==> config.mk <==
export PLATFORM = asap7
export DESIGN_NAME = pfmem_arbiter_flat
export DESIGN_NICKNAME = d
export VERILOG_FILES = /design/src/rtl/pfmem_arbiter_pkg.sv /design/src/rtl/pfmem_arbiter_if.sv /design/src/rtl/pfmem_arbiter_starve_counter.sv /design/src/rtl/pfmem_arbiter.sv /design/src/flat_wrapper.sv
export SDC_FILE = /design/constraint.sdc
export NUM_CORES = 1
export LEC_CHECK = 0
export BUFFER_PORTS_ARGS = -buffer_cell BUFx2_ASAP7_75t_R
export CELL_PAD_IN_SITES_DETAIL_PLACEMENT = 1
export CELL_PAD_IN_SITES_GLOBAL_PLACEMENT = 1
export CORE_MARGIN = 1.2
export CORE_UTILIZATION = 16
export CORNER = BC
export DETAILED_ROUTE_END_ITERATION = 8
export PLACE_DENSITY = 0.84
export SLEW_MARGIN = 20
export SYNTH_ARGS = -nofsm -noshare
export SYNTH_HDL_FRONTEND = slang
export SYNTH_SLANG_ARGS = --single-unit
==> constraint.sdc <==
# times in ps, capacitances in fF
create_clock -name i_clk -period 155 [get_ports i_clk]
set_input_delay 7.75 -clock i_clk [delete_from_list [all_inputs] [get_ports i_clk]]
set_output_delay 7.75 -clock i_clk [all_outputs]
set_load 0.5 [all_outputs]
==> src/rtl/pfmem_arbiter_pkg.sv <==
// pfmem_arbiter_pkg
// Shared definitions for the prefetch/memory Wishbone arbiter.
//   owner_e       : bus owner state; the encoding is driven straight onto o_grant
//   STARVE_LIMIT_DEFAULT : default prefetch wait count that forces a prefetch grant
//   STARVE_CNT_W  : width of the starvation counter
package pfmem_arbiter_pkg;

    typedef enum logic [1:0] {
        IDLE  = 2'b00,
        GNT_D = 2'b01,
        GNT_P = 2'b10
    } owner_e;

    localparam int STARVE_LIMIT_DEFAULT = 16;
    localparam int STARVE_CNT_W         = 8;

endpackage

==> src/rtl/pfmem_arbiter_if.sv <==
// pfmem_arbiter_if
// Bundles the three Wishbone sides seen by the arbiter:
//   data master     : i_d_* requests, o_d_* responses
//   prefetch master : i_p_* requests (read-only), o_p_* responses
//   shared bus      : o_wb_* requests, i_wb_* responses
//   o_grant         : current owner (00 idle, 01 data, 10 prefetch)
// Modport slave is the arbiter's view; master is the view of whatever drives
// the two masters and models the shared bus slave.
interface pfmem_arbiter_if #(
    parameter int AW = 30,
    parameter int DW = 32
);
    logic            i_d_cyc, i_d_stb, i_d_we;
    logic [AW-1:0]   i_d_addr;
    logic [DW-1:0]   i_d_data;
    logic [DW/8-1:0] i_d_sel;
    logic            o_d_stall, o_d_ack, o_d_err;
    logic [DW-1:0]   o_d_data;

    logic            i_p_cyc, i_p_stb;
    logic [AW-1:0]   i_p_addr;
    logic            o_p_stall, o_p_ack, o_p_err;
    logic [DW-1:0]   o_p_data;

    logic            o_wb_cyc, o_wb_stb, o_wb_we;
    logic [AW-1:0]   o_wb_addr;
    logic [DW-1:0]   o_wb_data;
    logic [DW/8-1:0] o_wb_sel;
    logic            i_wb_stall, i_wb_ack, i_wb_err;
    logic [DW-1:0]   i_wb_data;

    logic [1:0]      o_grant;

    modport slave (
        input  i_d_cyc, i_d_stb, i_d_we, i_d_addr, i_d_data, i_d_sel,
        output o_d_stall, o_d_ack, o_d_err, o_d_data,
        input  i_p_cyc, i_p_stb, i_p_addr,
        output o_p_stall, o_p_ack, o_p_err, o_p_data,
        output o_wb_cyc, o_wb_stb, o_wb_we, o_wb_addr, o_wb_data, o_wb_sel,
        input  i_wb_stall, i_wb_ack, i_wb_err, i_wb_data,
        output o_grant
    );

    modport master (
        output i_d_cyc, i_d_stb, i_d_we, i_d_addr, i_d_data, i_d_sel,
        input  o_d_stall, o_d_ack, o_d_err, o_d_data,
        output i_p_cyc, i_p_stb, i_p_addr,
        input  o_p_stall, o_p_ack, o_p_err, o_p_data,
        input  o_wb_cyc, o_wb_stb, o_wb_we, o_wb_addr, o_wb_data, o_wb_sel,
        output i_wb_stall, i_wb_ack, i_wb_err, i_wb_data,
        input  o_grant
    );
endinterface

==> src/rtl/pfmem_arbiter_starve_counter.sv <==
// starve_counter
// Counts cycles the prefetch master spends waiting behind a data grant.
//   i_clk, i_reset_n : clock, synchronous active-low reset
//   i_inc            : data owns the bus while prefetch requests
//   i_clr            : prefetch owns the bus or is not requesting (wins over i_inc)
//   o_count          : current count, saturates at LIMIT
module starve_counter
    import pfmem_arbiter_pkg::*;
#(
    parameter int LIMIT = STARVE_LIMIT_DEFAULT
) (
    input  logic                    i_clk,
    input  logic                    i_reset_n,
    input  logic                    i_inc,
    input  logic                    i_clr,
    output logic [STARVE_CNT_W-1:0] o_count
);

    localparam logic [STARVE_CNT_W-1:0] LIM = STARVE_CNT_W'(LIMIT);

    logic [STARVE_CNT_W-1:0] cnt_q, cnt_d;

    always_comb begin
        cnt_d = cnt_q;
        if (i_clr)
            cnt_d = '0;
        else if (i_inc && cnt_q != LIM)
            cnt_d = cnt_q + 1'b1;
    end

    always_ff @(posedge i_clk) begin
        if (!i_reset_n)
            cnt_q <= '0;
        else
            cnt_q <= cnt_d;
    end

    assign o_count = cnt_q;

endmodule

==> src/rtl/pfmem_arbiter.sv <==
// pfmem_arbiter
// Two-master Wishbone arbiter: a data (memory-unit) master and a read-only
// prefetch master share one bus. Ownership is a registered FSM; all bus and
// response routing is combinational from the owner, so an owner dropping cyc
// frees the bus in that same cycle and a new owner appears one cycle later.
//   i_clk, i_reset_n : clock, synchronous active-low reset
//   bus              : pfmem_arbiter_if.slave (data, prefetch, shared bus, o_grant)
module pfmem_arbiter
    import pfmem_arbiter_pkg::*;
#(
    parameter int AW           = 30,
    parameter int DW           = 32,
    parameter int STARVE_LIMIT = STARVE_LIMIT_DEFAULT
) (
    input  logic            i_clk,
    input  logic            i_reset_n,
    pfmem_arbiter_if.slave  bus
);

    localparam logic [AW-1:0]   ADDR_ZERO = '0;
    localparam logic [DW-1:0]   DATA_ZERO = '0;
    localparam logic [DW/8-1:0] SEL_NONE  = '0;
    localparam logic [DW/8-1:0] SEL_ALL   = '1;
    localparam logic [STARVE_CNT_W-1:0] LIM = STARVE_CNT_W'(STARVE_LIMIT);

    owner_e state_q, state_d;
    owner_e own;          // owner as seen by the outputs
    logic   owner_cyc;    // registered owner's cyc (for state hold)
    logic   bus_cyc;
    logic   favor_p;
    logic [STARVE_CNT_W-1:0] starve_cnt;

    starve_counter #(.LIMIT(STARVE_LIMIT)) u_starve (
        .i_clk     (i_clk),
        .i_reset_n (i_reset_n),
        .i_inc     (state_q == GNT_D && bus.i_p_cyc),
        .i_clr     (state_q == GNT_P || !bus.i_p_cyc),
        .o_count   (starve_cnt)
    );

    assign favor_p = (starve_cnt == LIM);

    // Next owner: hold while the owner keeps cyc, otherwise rearbitrate.
    always_comb begin
        state_d   = state_q;
        owner_cyc = 1'b0;
        case (state_q)
            GNT_D:   owner_cyc = bus.i_d_cyc;
            GNT_P:   owner_cyc = bus.i_p_cyc;
            default: owner_cyc = 1'b0;
        endcase
        if (!owner_cyc) begin
            if (bus.i_d_cyc && !favor_p)
                state_d = GNT_D;
            else if (bus.i_p_cyc)
                state_d = GNT_P;
            else if (bus.i_d_cyc)
                state_d = GNT_D;
            else
                state_d = IDLE;
        end
    end

    always_ff @(posedge i_clk) begin
        if (!i_reset_n)
            state_q <= IDLE;
        else
            state_q <= state_d;
    end

    // While reset is held the outputs already look idle, so nothing leaks
    // from a grant that the reset edge is about to abandon.
    assign own = i_reset_n ? state_q : IDLE;

    always_comb begin
        bus_cyc        = 1'b0;
        bus.o_wb_stb   = 1'b0;
        bus.o_wb_we    = 1'b0;
        bus.o_wb_addr  = ADDR_ZERO;
        bus.o_wb_data  = DATA_ZERO;
        bus.o_wb_sel   = SEL_NONE;
        bus.o_d_stall  = 1'b1;
        bus.o_p_stall  = 1'b1;
        case (own)
            GNT_D: begin
                bus_cyc       = bus.i_d_cyc;
                bus.o_wb_stb  = bus.i_d_cyc & bus.i_d_stb;
                bus.o_wb_we   = bus.i_d_we;
                bus.o_wb_addr = bus.i_d_addr;
                bus.o_wb_data = bus.i_d_data;
                bus.o_wb_sel  = bus.i_d_sel;
                bus.o_d_stall = bus.i_wb_stall;
            end
            GNT_P: begin
                bus_cyc       = bus.i_p_cyc;
                bus.o_wb_stb  = bus.i_p_cyc & bus.i_p_stb;
                bus.o_wb_addr = bus.i_p_addr;
                bus.o_wb_sel  = SEL_ALL;
                bus.o_p_stall = bus.i_wb_stall;
            end
            default: ;
        endcase
    end

    // Responses only reach the owner and only while its cycle is open;
    // late acks after an abort fall on the floor.
    assign bus.o_wb_cyc = bus_cyc;
    assign bus.o_d_ack  = (own == GNT_D) && bus_cyc && bus.i_wb_ack;
    assign bus.o_d_err  = (own == GNT_D) && bus_cyc && bus.i_wb_err;
    assign bus.o_p_ack  = (own == GNT_P) && bus_cyc && bus.i_wb_ack;
    assign bus.o_p_err  = (own == GNT_P) && bus_cyc && bus.i_wb_err;
    assign bus.o_d_data = bus.i_wb_data;
    assign bus.o_p_data = bus.i_wb_data;
    assign bus.o_grant  = own;

endmodule

==> src/flat_wrapper.sv <==
// flat-port wrapper written by rule: the top's interface ports become plain ports
module pfmem_arbiter_flat import pfmem_arbiter_pkg::*;
#(
    parameter int AW           = 30,
    parameter int DW           = 32,
    parameter int STARVE_LIMIT = STARVE_LIMIT_DEFAULT
)
  (i_clk, i_reset_n, bus_i_d_cyc, bus_i_d_stb, bus_i_d_we, bus_i_d_addr, bus_i_d_data, bus_i_d_sel, bus_o_d_stall, bus_o_d_ack, bus_o_d_err, bus_o_d_data, bus_i_p_cyc, bus_i_p_stb, bus_i_p_addr, bus_o_p_stall, bus_o_p_ack, bus_o_p_err, bus_o_p_data, bus_o_wb_cyc, bus_o_wb_stb, bus_o_wb_we, bus_o_wb_addr, bus_o_wb_data, bus_o_wb_sel, bus_i_wb_stall, bus_i_wb_ack, bus_i_wb_err, bus_i_wb_data, bus_o_grant);
  pfmem_arbiter_if #(.AW(AW), .DW(DW)) bus_i ();
  input  logic i_clk;
  input  logic i_reset_n;
  input wire logic [$bits(bus_i.i_d_cyc)-1:0] bus_i_d_cyc;
  input wire logic [$bits(bus_i.i_d_stb)-1:0] bus_i_d_stb;
  input wire logic [$bits(bus_i.i_d_we)-1:0] bus_i_d_we;
  input wire logic [$bits(bus_i.i_d_addr)-1:0] bus_i_d_addr;
  input wire logic [$bits(bus_i.i_d_data)-1:0] bus_i_d_data;
  input wire logic [$bits(bus_i.i_d_sel)-1:0] bus_i_d_sel;
  output wire logic [$bits(bus_i.o_d_stall)-1:0] bus_o_d_stall;
  output wire logic [$bits(bus_i.o_d_ack)-1:0] bus_o_d_ack;
  output wire logic [$bits(bus_i.o_d_err)-1:0] bus_o_d_err;
  output wire logic [$bits(bus_i.o_d_data)-1:0] bus_o_d_data;
  input wire logic [$bits(bus_i.i_p_cyc)-1:0] bus_i_p_cyc;
  input wire logic [$bits(bus_i.i_p_stb)-1:0] bus_i_p_stb;
  input wire logic [$bits(bus_i.i_p_addr)-1:0] bus_i_p_addr;
  output wire logic [$bits(bus_i.o_p_stall)-1:0] bus_o_p_stall;
  output wire logic [$bits(bus_i.o_p_ack)-1:0] bus_o_p_ack;
  output wire logic [$bits(bus_i.o_p_err)-1:0] bus_o_p_err;
  output wire logic [$bits(bus_i.o_p_data)-1:0] bus_o_p_data;
  output wire logic [$bits(bus_i.o_wb_cyc)-1:0] bus_o_wb_cyc;
  output wire logic [$bits(bus_i.o_wb_stb)-1:0] bus_o_wb_stb;
  output wire logic [$bits(bus_i.o_wb_we)-1:0] bus_o_wb_we;
  output wire logic [$bits(bus_i.o_wb_addr)-1:0] bus_o_wb_addr;
  output wire logic [$bits(bus_i.o_wb_data)-1:0] bus_o_wb_data;
  output wire logic [$bits(bus_i.o_wb_sel)-1:0] bus_o_wb_sel;
  input wire logic [$bits(bus_i.i_wb_stall)-1:0] bus_i_wb_stall;
  input wire logic [$bits(bus_i.i_wb_ack)-1:0] bus_i_wb_ack;
  input wire logic [$bits(bus_i.i_wb_err)-1:0] bus_i_wb_err;
  input wire logic [$bits(bus_i.i_wb_data)-1:0] bus_i_wb_data;
  output wire logic [$bits(bus_i.o_grant)-1:0] bus_o_grant;
  assign bus_i.i_d_cyc = bus_i_d_cyc;
  assign bus_i.i_d_stb = bus_i_d_stb;
  assign bus_i.i_d_we = bus_i_d_we;
  assign bus_i.i_d_addr = bus_i_d_addr;
  assign bus_i.i_d_data = bus_i_d_data;
  assign bus_i.i_d_sel = bus_i_d_sel;
  assign bus_o_d_stall = bus_i.o_d_stall;
  assign bus_o_d_ack = bus_i.o_d_ack;
  assign bus_o_d_err = bus_i.o_d_err;
  assign bus_o_d_data = bus_i.o_d_data;
  assign bus_i.i_p_cyc = bus_i_p_cyc;
  assign bus_i.i_p_stb = bus_i_p_stb;
  assign bus_i.i_p_addr = bus_i_p_addr;
  assign bus_o_p_stall = bus_i.o_p_stall;
  assign bus_o_p_ack = bus_i.o_p_ack;
  assign bus_o_p_err = bus_i.o_p_err;
  assign bus_o_p_data = bus_i.o_p_data;
  assign bus_o_wb_cyc = bus_i.o_wb_cyc;
  assign bus_o_wb_stb = bus_i.o_wb_stb;
  assign bus_o_wb_we = bus_i.o_wb_we;
  assign bus_o_wb_addr = bus_i.o_wb_addr;
  assign bus_o_wb_data = bus_i.o_wb_data;
  assign bus_o_wb_sel = bus_i.o_wb_sel;
  assign bus_i.i_wb_stall = bus_i_wb_stall;
  assign bus_i.i_wb_ack = bus_i_wb_ack;
  assign bus_i.i_wb_err = bus_i_wb_err;
  assign bus_i.i_wb_data = bus_i_wb_data;
  assign bus_o_grant = bus_i.o_grant;
  pfmem_arbiter #(.AW(AW), .DW(DW), .STARVE_LIMIT(STARVE_LIMIT)) u_core (.i_clk(i_clk), .i_reset_n(i_reset_n), .bus(bus_i));
endmodule
==> results by group, run 1 <==
Status
  • Outcome: finished, violations left
  • Failing checks: negative setup slack

Clock network
  • Cts bufs inserted: 3
  • Worst-Skew Late Latency: 36 ps
  • H-Tree Depth: 1
  • CTS Root Cell: BUFx4
  • Max Buffers Root-to-Sink: 2
  • CTS tree: done
  • CTS Sinks: 10
  • Clk slew on worst S/H paths: 12 ps

Place
  • DP Area: 33.64 um2
  • I/O Buffers: 182
  • Dpl ws: -2.928 ps
  • Post-placement cell count: 427
  • Post-DP HPWL: 865.7 um
  • Placer Congestion: 0.5866

Synthesis
  • Synth unique cells: 27
  • Synth top area share: 25.79%
  • Mapped cell area: 22.05 um2
  • Post-synth top flop: DFFHQNx1
  • Synthesized flop and latch total: 10
  • Synth async-reset ratio: 0%
  • Synth top area cells: BUFx2, AO32x1, AND2x2
  • Synthesized instance count: 222
  • Most area-hungry cell type in the Yosys netlist: BUFx2
  • Sequential share of the synthesized area: 13.23%
  • Syn Nets: 360
  • Ys Warns: 1
  • Syn_area_per_cell: 0.09930 um2

Power
  • Maximum VDD drop: 3049 uV
  • P_leak: 0.03374 uW
  • Design Power: 390.3 uW
  • Cell Pwr Density: 9489 mW/mm2

Routing
  • Final ANT Viol Nets: 0
  • Final WL: 1135 um
  • DR vias/cell: 6.231
  • Avg WL per Cell: 2.522 um
  • DRT Pass-1 Iters: 2
  • DR iter-0 viols: 102
  • Vias: 2804
  • Detailed-route DRC error count: 0

Hold path
  • Hold Crit Depth: 4
  • Min-Delay Path Class: in2reg

Global routing
  • First-pass GRT wire length: 1556 um
  • Vias in the first global route: 2810
  • Largest net degree at the start of global routing: 32
  • Global Route Usage Sum: 6.236%
  • Grt total ovfl: 0

STA
  • Min cycle time layout: 183.5 ps
  • Fin worst setup slack: -28.50 ps
  • Hold Fails Final Rpt: 0
  • Max-slew violation count: 0
  • Period utilisation layout: 118.4%
  • Maximum clock rate: 5450 MHz
  • Total negative setup slack: -1726 ps
  • Relative slew margins: 81.17%
  • Worst slew pin tran: 60.25 ps
  • Unrepaired setup endpoints after global routing: yes
  • Fin Clk Skew: 1.554 ps
  • # setup viols final: 82

Layout
  • Synth-to-layout area growth: 86.57%
  • Finished Cell Area: 41.13 um2
  • Final Instance Count excl. Fillers: 450
  • Nets: 505
  • Diodes inserted: 0
  • Share of cells above drive strength 1: 77.32%

Setup path
  • CP max stage delay: 44 ps
  • Worst-case reg-to-reg path depth: 6
  • Slowest CP cell: DFFHQNx1
  • Crit path launch type: flop
  • Worst path cell trace: INVx2 > AND2x4 > AO32x1 > BUFx3
  • Critical path class: reg2out
  • CP endpoint kind: output pin
  • Critical Path RT: 147 ps
  • Critical Path AT: 176 ps
  • Crit-path max FO: 31

Die
  • Area of the core: 132.3 um2
  • Initial Util: 16.67%
  • Die ar.: 199.9 um2
  • Die Width: 14.14 um
  • Cell Rows: 42
  • Chip height: 14.14 um
  • Ports: 279

Job
  • Max cap viols: 0
[repair_timing]
action / 4_1_cts / 5_1_grt
gates resized for setup: 127 / 40
hold buffers: 2 / 0
setup buffers: 7 / 3
endpoints found under the hold margin: 1 / 0
setup endpoints to repair: 78 / 83
gates cloned: 8 / 0
pin swaps: 30 / 13
[registers in the layout, summed over array words and instances, names as in the netlist]
signal and flops:
u_core.u_starve.o_count 8, u_core.state_q 2
[per-layer routing]
layer | vias to the layer above | share of wire (%) | GRT usage [%] | wire (um)
M7 | - | 0 | 0 | 0
M6 | 0 | 0.53 | 0.4444 | 6
M5 | 27 | 10 | 3.500 | 113
M4 | 139 | 13 | 3.230 | 153
M3 | 267 | 43 | 11.98 | 484
M2 | 1359 | 33 | 11.74 | 376
M1 | 1012 | - | - | -
[synthesized netlist by cell type, types with 3 or more instances]
library cell,count
AND2x2,39
AOI21x1,3
AO21x1,7
AND3x1,8
NAND2x1,10
INVx1,7
DFFHQNx1,10
BUFx2,78
OR5x1,3
AO32x1,31
AND5x1,3
[where the power goes]
group	internal [uW]	switching, uW
Sequential	98.9	1.51
Clock	54.3	34.2
Combinational	130	71.2
Total	283	107
[final timing paths]
kind | start | end | slack (ps)
min reg2reg | u_core.u_starve.o_count[6] | u_core.u_starve.o_count[6] | 56
min | bus_i_d_cyc | u_core.state_q[0] | 6
max reg2reg | u_core.state_q[1] | u_core.u_starve.o_count[7] | -10
max | u_core.state_q[0] | bus_o_wb_addr[3] | -29
[cell usage in the layout (no fill, tap or decap), types with 2 or more instances in the layout]
cell      instances
AND2x2            5
AND2x4           34
AND3x1            6
AND3x4            2
AND4x1            2
AND5x1            3
AO21x1            7
AO31x2            2
AO32x1           31
AOI21x1           3
BUFx2           113
BUFx3            73
BUFx4             3
BUFx6f           35
DFFHQNx1          8
DFFHQNx2          2
INVx1             6
NAND2x1           8
NAND2x2           2
NOR2x1            2
OA211x2           2
OR5x1             3
XNOR2x2           2
[layout make-up]
cell class	instances	area, um2
multi-input combinational	122	14.92
inverter	8	0.4082
sequential	10	2.945
fill	806	91.14
clock buffer	4	0.3791
tap	84	2.449
timing repair buffer	222	20.03
[critical path, delay by kind of cell, from the launching register on]
kind                   cells  cell delay (ps)
buffers and inverters      2               25
flip-flops                 1               44
AO/OA/AOI/OAI              1               33
AND/OR/NAND/NOR            1               22
[cell families after synthesis]
kind of cell               after synthesis  share of synthesized area (%)
buffers and inverters                   90                          29.70
AOI/OAI and AO/OA                       47                          24.93
xor gates and xnor gates                 2                          1.455
adders and majority gates                1                         0.5952
and+or+nand+nor                         72                          30.09
DFF                                     10                          13.23
[stage by stage]
stage / util, % / hold slack [ps]
6_report: 31.10 / 6.076
5_1_grt: 31.10 / 6.601
4_1_cts: 29.72 / 4.415
3_3_place_gp: 25.43 / 15.52
3_5_place_dp: 25.43 / 15.52
2_1_floorplan: - / 8.705
(Power assumes the default switching activity.)
==> run 2: changes to the inputs <==
--- a/config.mk
+++ b/config.mk
@@ -8,6 +8,7 @@
 export BUFFER_PORTS_ARGS = -buffer_cell BUFx2_ASAP7_75t_R
 export CELL_PAD_IN_SITES_DETAIL_PLACEMENT = 1
 export CELL_PAD_IN_SITES_GLOBAL_PLACEMENT = 1
+export CORE_ASPECT_RATIO = 1.2
 export CORE_MARGIN = 1.2
 export CORE_UTILIZATION = 16
 export CORNER = BC
==> run 2 against run 1 <==
Compared with the run above:
- combinational power is 6% lower
- non-clock buffer count stayed put
- critical path depth stayed put
- critical endpoint is now bus_o_wb_stb
- clock power is 13% higher
- the flow still finishes with violations (negative setup slack)
==> results by group, run 2 (synthesized netlist as in run 1, its figures left out) <==
STA
  • Hold Fails Final Rpt: 0 (unchanged)
  • Unrepaired setup endpoints after global routing: yes
  • Relative slew margins: 81.41% (+0.24 points)
  • Worst hold slack: 7.339 ps (+1.263 ps)
  • Min cycle time layout: 183.9 ps (+0.4063 ps)
  • Max-slew violation count: 0 (unchanged)
  • Worst slew pin tran: 59.48 ps (-0.7702 ps)
  • Fin Clk Skew: 1.220 ps (-0.3336 ps)
  • Fin worst setup slack: -28.91 ps (-0.4063 ps)
  • Period utilisation layout: 118.7% (+0.26 points)
  • Maximum clock rate: 5438 MHz (-0.22%)
  • # setup viols final: 78 (-4.9%)

Layout
  • Commonest non-fill, non-tap cells in the layout: BUFx2, BUFx3, AO32x1
  • Post-layout util: 29.50% (-1.6 points)
  • Diodes inserted: 0 (unchanged)
  • Synth-to-layout area growth: 80.62%
  • Most common cell after layout, fill and taps aside: BUFx2
  • Nets: 505 (unchanged)
  • Final Instance Count excl. Fillers: 460 (+2.2%)
  • Share of cells above drive strength 1: 77.60% (+0.27 points)
  • Max FFs per register: 8 (unchanged)

Routing
  • DR iter-0 viols: 78 (-24%)
  • Final WL: 1071 um (-5.6%)
  • Final ANT Viol Nets: 0 (unchanged)
  • Detailed-route DRC error count: 0 (unchanged)
  • Vias: 2793 (-0.39%)
  • Avg WL per Cell: 2.328 um (-7.7%)
  • DR vias/cell: 6.072 (-2.6%)
  • DRT Pass-1 Iters: 3 (+1)

Global routing
  • Global Route Usage Sum: 5.953% (-0.28 points)
  • Vias in the first global route: 2807 (-0.11%)
  • First-pass GRT wire length: 1545 um (-0.71%)
  • Grt total ovfl: 0 (unchanged)
  • Largest net degree at the start of global routing: 32 (unchanged)

Setup path
  • Critical Path AT: 176 ps (about the same)
  • Critical Path RT: 147 ps (about the same)
  • Crit path launch type: flop
  • Crit-path max FO: 10 (-68%)
  • Critical path class: reg2out
  • CP endpoint kind: output pin

Die
  • Die Width: 13.12 um (-7.2%)
  • Initial Util: 16.33% (-0.34 points)
  • Ports: 279 (unchanged)
  • Die ar.: 200.1 um2 (+0.11%)
  • Area of the core: 135.0 um2 (+2.1%)
  • Chip height: 15.26 um (+7.9%)
  • Cell Rows: 47 (+12%)

Place
  • Post-placement cell count: 436 (+2.1%)
  • Placer Congestion: 0.5279 (-10%)
  • Post-DP HPWL: 821.7 um (-5.1%)
  • I/O Buffers: 182 (unchanged)

Status
  • Failing checks: negative setup slack
  • Outcome: finished, violations left

Clock network
  • Max Buffers Root-to-Sink: 2 (unchanged)
  • CTS Sinks: 10 (unchanged)
  • Cts bufs inserted: 3 (unchanged)
  • CTS Root Cell: BUFx4
  • Worst-Skew Late Latency: 36 ps (about the same)
  • CTS tree: done
  • Clk slew on worst S/H paths: 12 ps (about the same)
  • H-Tree Depth: 1 (unchanged)

Power
  • Maximum VDD drop: 2777 uV (-8.9%)
  • Cell Pwr Density: 9749 mW/mm2 (+2.7%)
  • P_leak: 0.03060 uW (-9.3%)

Hold path
  • Min-Delay Path Class: in2reg

Job
  • Max cap viols: 0 (unchanged)
[run 2: cell types whose count changed in the layout (fill, tap and decap cells not counted), moves of 2 or more]
| cell | before | now |
|---|---|---|
| BUFx2 | 113 | 132 |
| AND2x2 | 5 | 21 |
| AND5x2 | 0 | 2 |
| BUFx3 | 73 | 67 |
| NAND2x1 | 8 | 10 |
| BUFx6f | 35 | 21 |
| AND5x1 | 3 | 1 |
| AND2x4 | 34 | 18 |
| NAND2x2 | 2 | 0 |
[run 2: worst paths after layout]
path / startpoint / endpoint / slack [ps] / depth (start not counted)
max reg2reg: u_core.state_q[1] / u_core.u_starve.o_count[6] / -1 / 5
min reg2reg: u_core.u_starve.o_count[6] / u_core.u_starve.o_count[6] / 50 / 1
min: i_reset_n / u_core.state_q[1] / 7 / 2
max: u_core.state_q[1] / bus_o_wb_stb / -29 / 4
[run 2: metal layers]
metal	wire (um)	global-route usage [%]	vias up	part of all wire, %
M7	0	0	-	0
M4	100	2.306	158	9.3
M6	7	0.5283	0	0.65
M2	383	12.00	1370	36
M5	120	3.352	25	11
M3	461	11.19	228	43
M1	-	-	1012	-
[run 2: critical path: stages, from the launching register on]
cell      delay, ps
DFFHQNx2         52
AND3x4           31
BUFx12f          18
AO32x1           23
BUFx3            14
[run 2: power breakdown]
| part | internal (uW) | switching [uW] | leakage, uW |
|---|---|---|---|
| Sequential | 98.8 | 1.58 | 0.00173 |
| Clock | 61.6 | 38.1 | 0.000315 |
| Combinational | 122 | 66.0 | 0.0286 |
| Total | 282 | 106 | 0.0306 |
[run 2: final cells by class]
cell class / instances / area (um2)
fill: 794 / 95.18
inverter: 8 / 0.4082
tap: 94 / 2.741
sequential: 10 / 2.945
clock buffer: 4 / 0.4228
multi-input combinational: 122 / 14.23
timing repair buffer: 222 / 19.07
[run 2: what timing repair did]
action | in CTS | in global routing
hold buffers | 4 | 0
resized for setup | 83 | 36
endpoints found under the setup margin | 78 | 80
hold endpoints to repair | 1 | 0
setup buffers | 7 | 2
gates cloned | 7 | 2
pin swaps | 16 | 14
[run 2: through the flow]
stage / cell area (um2) / worst slack (ps) / power (uW) / setup TNS, ps
after global routing: 39.82 / -33.49 / 401.8 / -2135
after global placement: 33.78 / -3.438 / 249.2 / -5.569
after floorplan: 22.06 / -5.091 / 192.3 / -9.898
after detailed placement: 33.78 / -5.407 / 251.8 / -14.91
final: 39.82 / -28.91 / 388.2 / -1752
after CTS: 37.94 / -28.39 / 378.5 / -1672
==> run 3: changes to the inputs <==
--- a/config.mk
+++ b/config.mk
@@ -8,7 +8,7 @@
 export BUFFER_PORTS_ARGS = -buffer_cell BUFx2_ASAP7_75t_R
 export CELL_PAD_IN_SITES_DETAIL_PLACEMENT = 1
 export CELL_PAD_IN_SITES_GLOBAL_PLACEMENT = 1
-export CORE_ASPECT_RATIO = 1.2
+export CORE_ASPECT_RATIO = 0.9
 export CORE_MARGIN = 1.2
 export CORE_UTILIZATION = 16
 export CORNER = BC
==> run 3 against run 2 <==
Compared with the run above:
- die area hardly changed
- critical endpoint is now bus_o_wb_addr[26]
- the flow still finishes with violations (negative setup slack)
- global-route usage is 0.57 points lower
- routed wire length is 4.6% lower
- core utilization is 0.82 points lower
- design area is 4.2% lower
- first-iteration DRC count is 53% lower
- total power is 2.7% lower
- largest cell class unchanged
- sequential cell count stayed put
- clock skew is 0.36 ps higher
==> results by group, run 3 (synthesized netlist as in run 1, its figures left out) <==
Clock network
  • CTS Root Cell: BUFx4
  • CTS Sinks: 10 (unchanged)
  • Max Buffers Root-to-Sink: 2 (unchanged)
  • Worst-Skew Late Latency: 36 ps (about the same)
  • CTS tree: done
  • H-Tree Depth: 1 (unchanged)
  • Cts bufs inserted: 3 (unchanged)
  • Clk slew on worst S/H paths: 13 ps (about the same)

Setup path
  • Crit path buffers/inverters: 4 (+2)
  • Worst path cell trace: BUFx6f > INVx5 > AND3x4 > BUFx6f > AO32x1 > BUFx3
  • Slowest CP cell: DFFHQNx1
  • CP Capture Point: bus_o_wb_addr[26]
  • Crit-path most repeated cell: BUFx6f
  • Critical path launch point: u_core.state_q[1]
  • Critical Path AT: 175 ps (about the same)
  • Crit-path max FO: 8 (-2)
  • Reg2Reg Setup Slack: -7 ps (-6 ps)
  • CP max stage delay: 39 ps (-13 ps)
  • CP endpoint kind: output pin
  • RR Startpoint: u_core.state_q[1]
  • Crit path launch type: flop
  • CP top delay family: buffers and inverters
  • R2r endpoint: u_core.u_starve.o_count[2]
  • Stages on the worst setup path: 6 (+2)
  • Critical path class: reg2out
  • Critical Path RT: 147 ps (about the same)
  • Worst-case reg-to-reg path depth: 7 (+2)

Power
  • Flop pwr share: 26.3% (+0.4 points)
  • Cell Pwr Density: 9911 mW/mm2 (+1.7%)
  • Internal cell power: 275.3 uW (-2.5%)
  • P_leak: 0.02907 uW (-5.0%)
  • Comb power frac: 47.1% (-1.4 points)
  • Switching Fraction: 27.13% (-0.10 points)
  • Design Power: 377.9 uW (-2.7%)
  • Maximum VDD drop: 2468 uV (-11%)
  • Psw: 102.5 uW (-3.0%)
  • Clock power share: 26.6% (+0.9 points)

Routing
  • DR iter-0 viols: 37 (-53%)
  • Avg WL per Cell: 2.286 um (-1.8%)
  • Final ANT Viol Nets: 0 (unchanged)
  • Final WL: 1022 um (-4.6%)
  • Vias: 2772 (-0.75%)
  • DR vias/cell: 6.201 (+2.1%)
  • DRT Pass-1 Iters: 4 (+1)
  • Detailed-route DRC error count: 0 (unchanged)

STA
  • Hold Fails Final Rpt: 0 (unchanged)
  • # setup viols final: 80 (+2.6%)
  • Worst slew pin tran: 46.42 ps (-13.06 ps)
  • Maximum clock rate: 5482 MHz (+0.81%)
  • Fin worst setup slack: -27.43 ps (+1.482 ps)
  • Max-slew violation count: 0 (unchanged)
  • Min cycle time layout: 182.4 ps (-1.482 ps)
  • Fin Clk Skew: 1.582 ps (+0.3619 ps)
  • Unrepaired setup endpoints after global routing: yes
  • Relative slew margins: 85.49% (+4.1 points)
  • Period utilisation layout: 117.7% (-0.96 points)

Place
  • Post-placement cell count: 426 (-2.3%)
  • DP Area: 33.78 um2 (unchanged)
  • Placer Congestion: 0.5801 (+9.9%)
  • I/O Buffers: 182 (unchanged)
  • Post-DP HPWL: 815.8 um (-0.72%)

Global routing
  • Largest net degree at the start of global routing: 43 (+34%)
  • First-pass GRT wire length: 1387 um (-10%)
  • Global Route Usage Sum: 5.379% (-0.57 points)
  • Vias in the first global route: 2710 (-3.5%)
  • Grt total ovfl: 0 (unchanged)

Layout
  • Fill count: 787 (-0.88%)
  • Final Instance Count excl. Fillers: 447 (-2.8%)
  • Max FFs per register: 8 (unchanged)
  • Most common cell after layout, fill and taps aside: BUFx2
  • Commonest non-fill, non-tap cells in the layout: BUFx2, BUFx3, AND2x2
  • Synth-to-layout area growth: 72.95%
  • Finished Cell Area: 38.13 um2 (-4.2%)
  • Share of cells above drive strength 1: 77.66% (about the same)
  • Diodes inserted: 0 (unchanged)
  • Nets: 506 (+0.20%)

Die
  • Ports: 279 (unchanged)
  • Initial Util: 16.58% (+0.25 points)
  • Die Width: 14.77 um (+13%)
  • Die ar.: 199.9 um2 (about the same)
  • Chip height: 13.54 um (-11%)
  • Cell Rows: 40 (-15%)
  • Area of the core: 133.0 um2 (-1.5%)

Hold path
  • Min-Delay Path Class: in2reg
  • Hold_sp: bus_i_d_cyc

Job
  • Max cap viols: 0 (unchanged)

Status
  • Failing checks: negative setup slack
  • Outcome: finished, violations left
run 3: cell count changes in the layout (fill, tap and decap cells not counted), sizes merged:
| cell | before | now |
|---|---|---|
| BUF | 226 | 227 |
run 3: worst min-delay path by stage:
| stage | endpoint | slack [ps] | cells past startpoint |
|---|---|---|---|
| final | u_core.state_q[1] | 5 | 3 |
| after global placement | bus_o_d_data[24] | 16 | 0 |
| after CTS | u_core.state_q[1] | 5 | 2 |
| after floorplan | u_core.state_q[0] | 9 | 2 |
| after detailed placement | bus_o_d_data[24] | 16 | 0 |
| after global routing | u_core.state_q[1] | 5 | 2 |
run 3: repair_timing:
| item | in CTS | in global routing |
|---|---|---|
| pin swaps | 5 | 14 |
| resized for setup | 50 | 34 |
| cloned | 2 | 4 |
| setup buffers | 6 | 3 |
| endpoints found under the hold margin | 1 | 0 |
| hold buffers | 3 | 0 |
| setup endpoints to repair | 76 | 82 |
run 3: per-layer routing:
layer	up-vias	wire [um]	GRT usage, %
M5	30	105	3.134
M2	1330	325	10.05
M1	1014	-	-
M3	254	415	9.633
M7	-	0	0
M6	4	11	0.7233
M4	140	164	3.502
run 3: power groups by stage:
stage	sequential (uW)	clock (uW)	combinational [uW]
after floorplan	102	0	90.2
after global placement	102	0	147
after detailed placement	102	0	149
after CTS	99.5	98.8	165
after global routing	99.5	103	186
final	99.4	100	178
run 3: worst register-to-register path: cells and delay by family, from the launching register on:
| kind | cells | stage delay (ps) |
|---|---|---|
| buf+inv | 3 | 43 |
| flops | 1 | 39 |
| simple gates | 3 | 52 |
| xor+xnor | 1 | 22 |
run 3: final cells by class:
cell class	count	area [um2]	area share [%]
inverters	8	0.4228	1.109
clock buffers	4	0.4228	1.109
flip-flops and latches	10	2.931	7.686
multi-input cells	122	13.53	35.49
repair buffers	223	18.49	48.49
well taps	80	2.333	6.119
run 3: per-stage QoR:
| step | hold WS (ps) | setup TNS (ps) | util, % | setup WS [ps] |
|---|---|---|---|---|
| 2_1_floorplan | 8.705 | -9.898 | - | -5.091 |
| 3_3_place_gp | 15.52 | -0.5011 | 25.41 | -0.5011 |
| 3_5_place_dp | 15.52 | -8.392 | 25.41 | -4.183 |
| 4_1_cts | 4.542 | -1695 | 27.14 | -25.84 |
| 5_1_grt | 5.334 | -2039 | 28.67 | -30.58 |
| 6_report | 4.784 | -1656 | 28.67 | -27.43 |
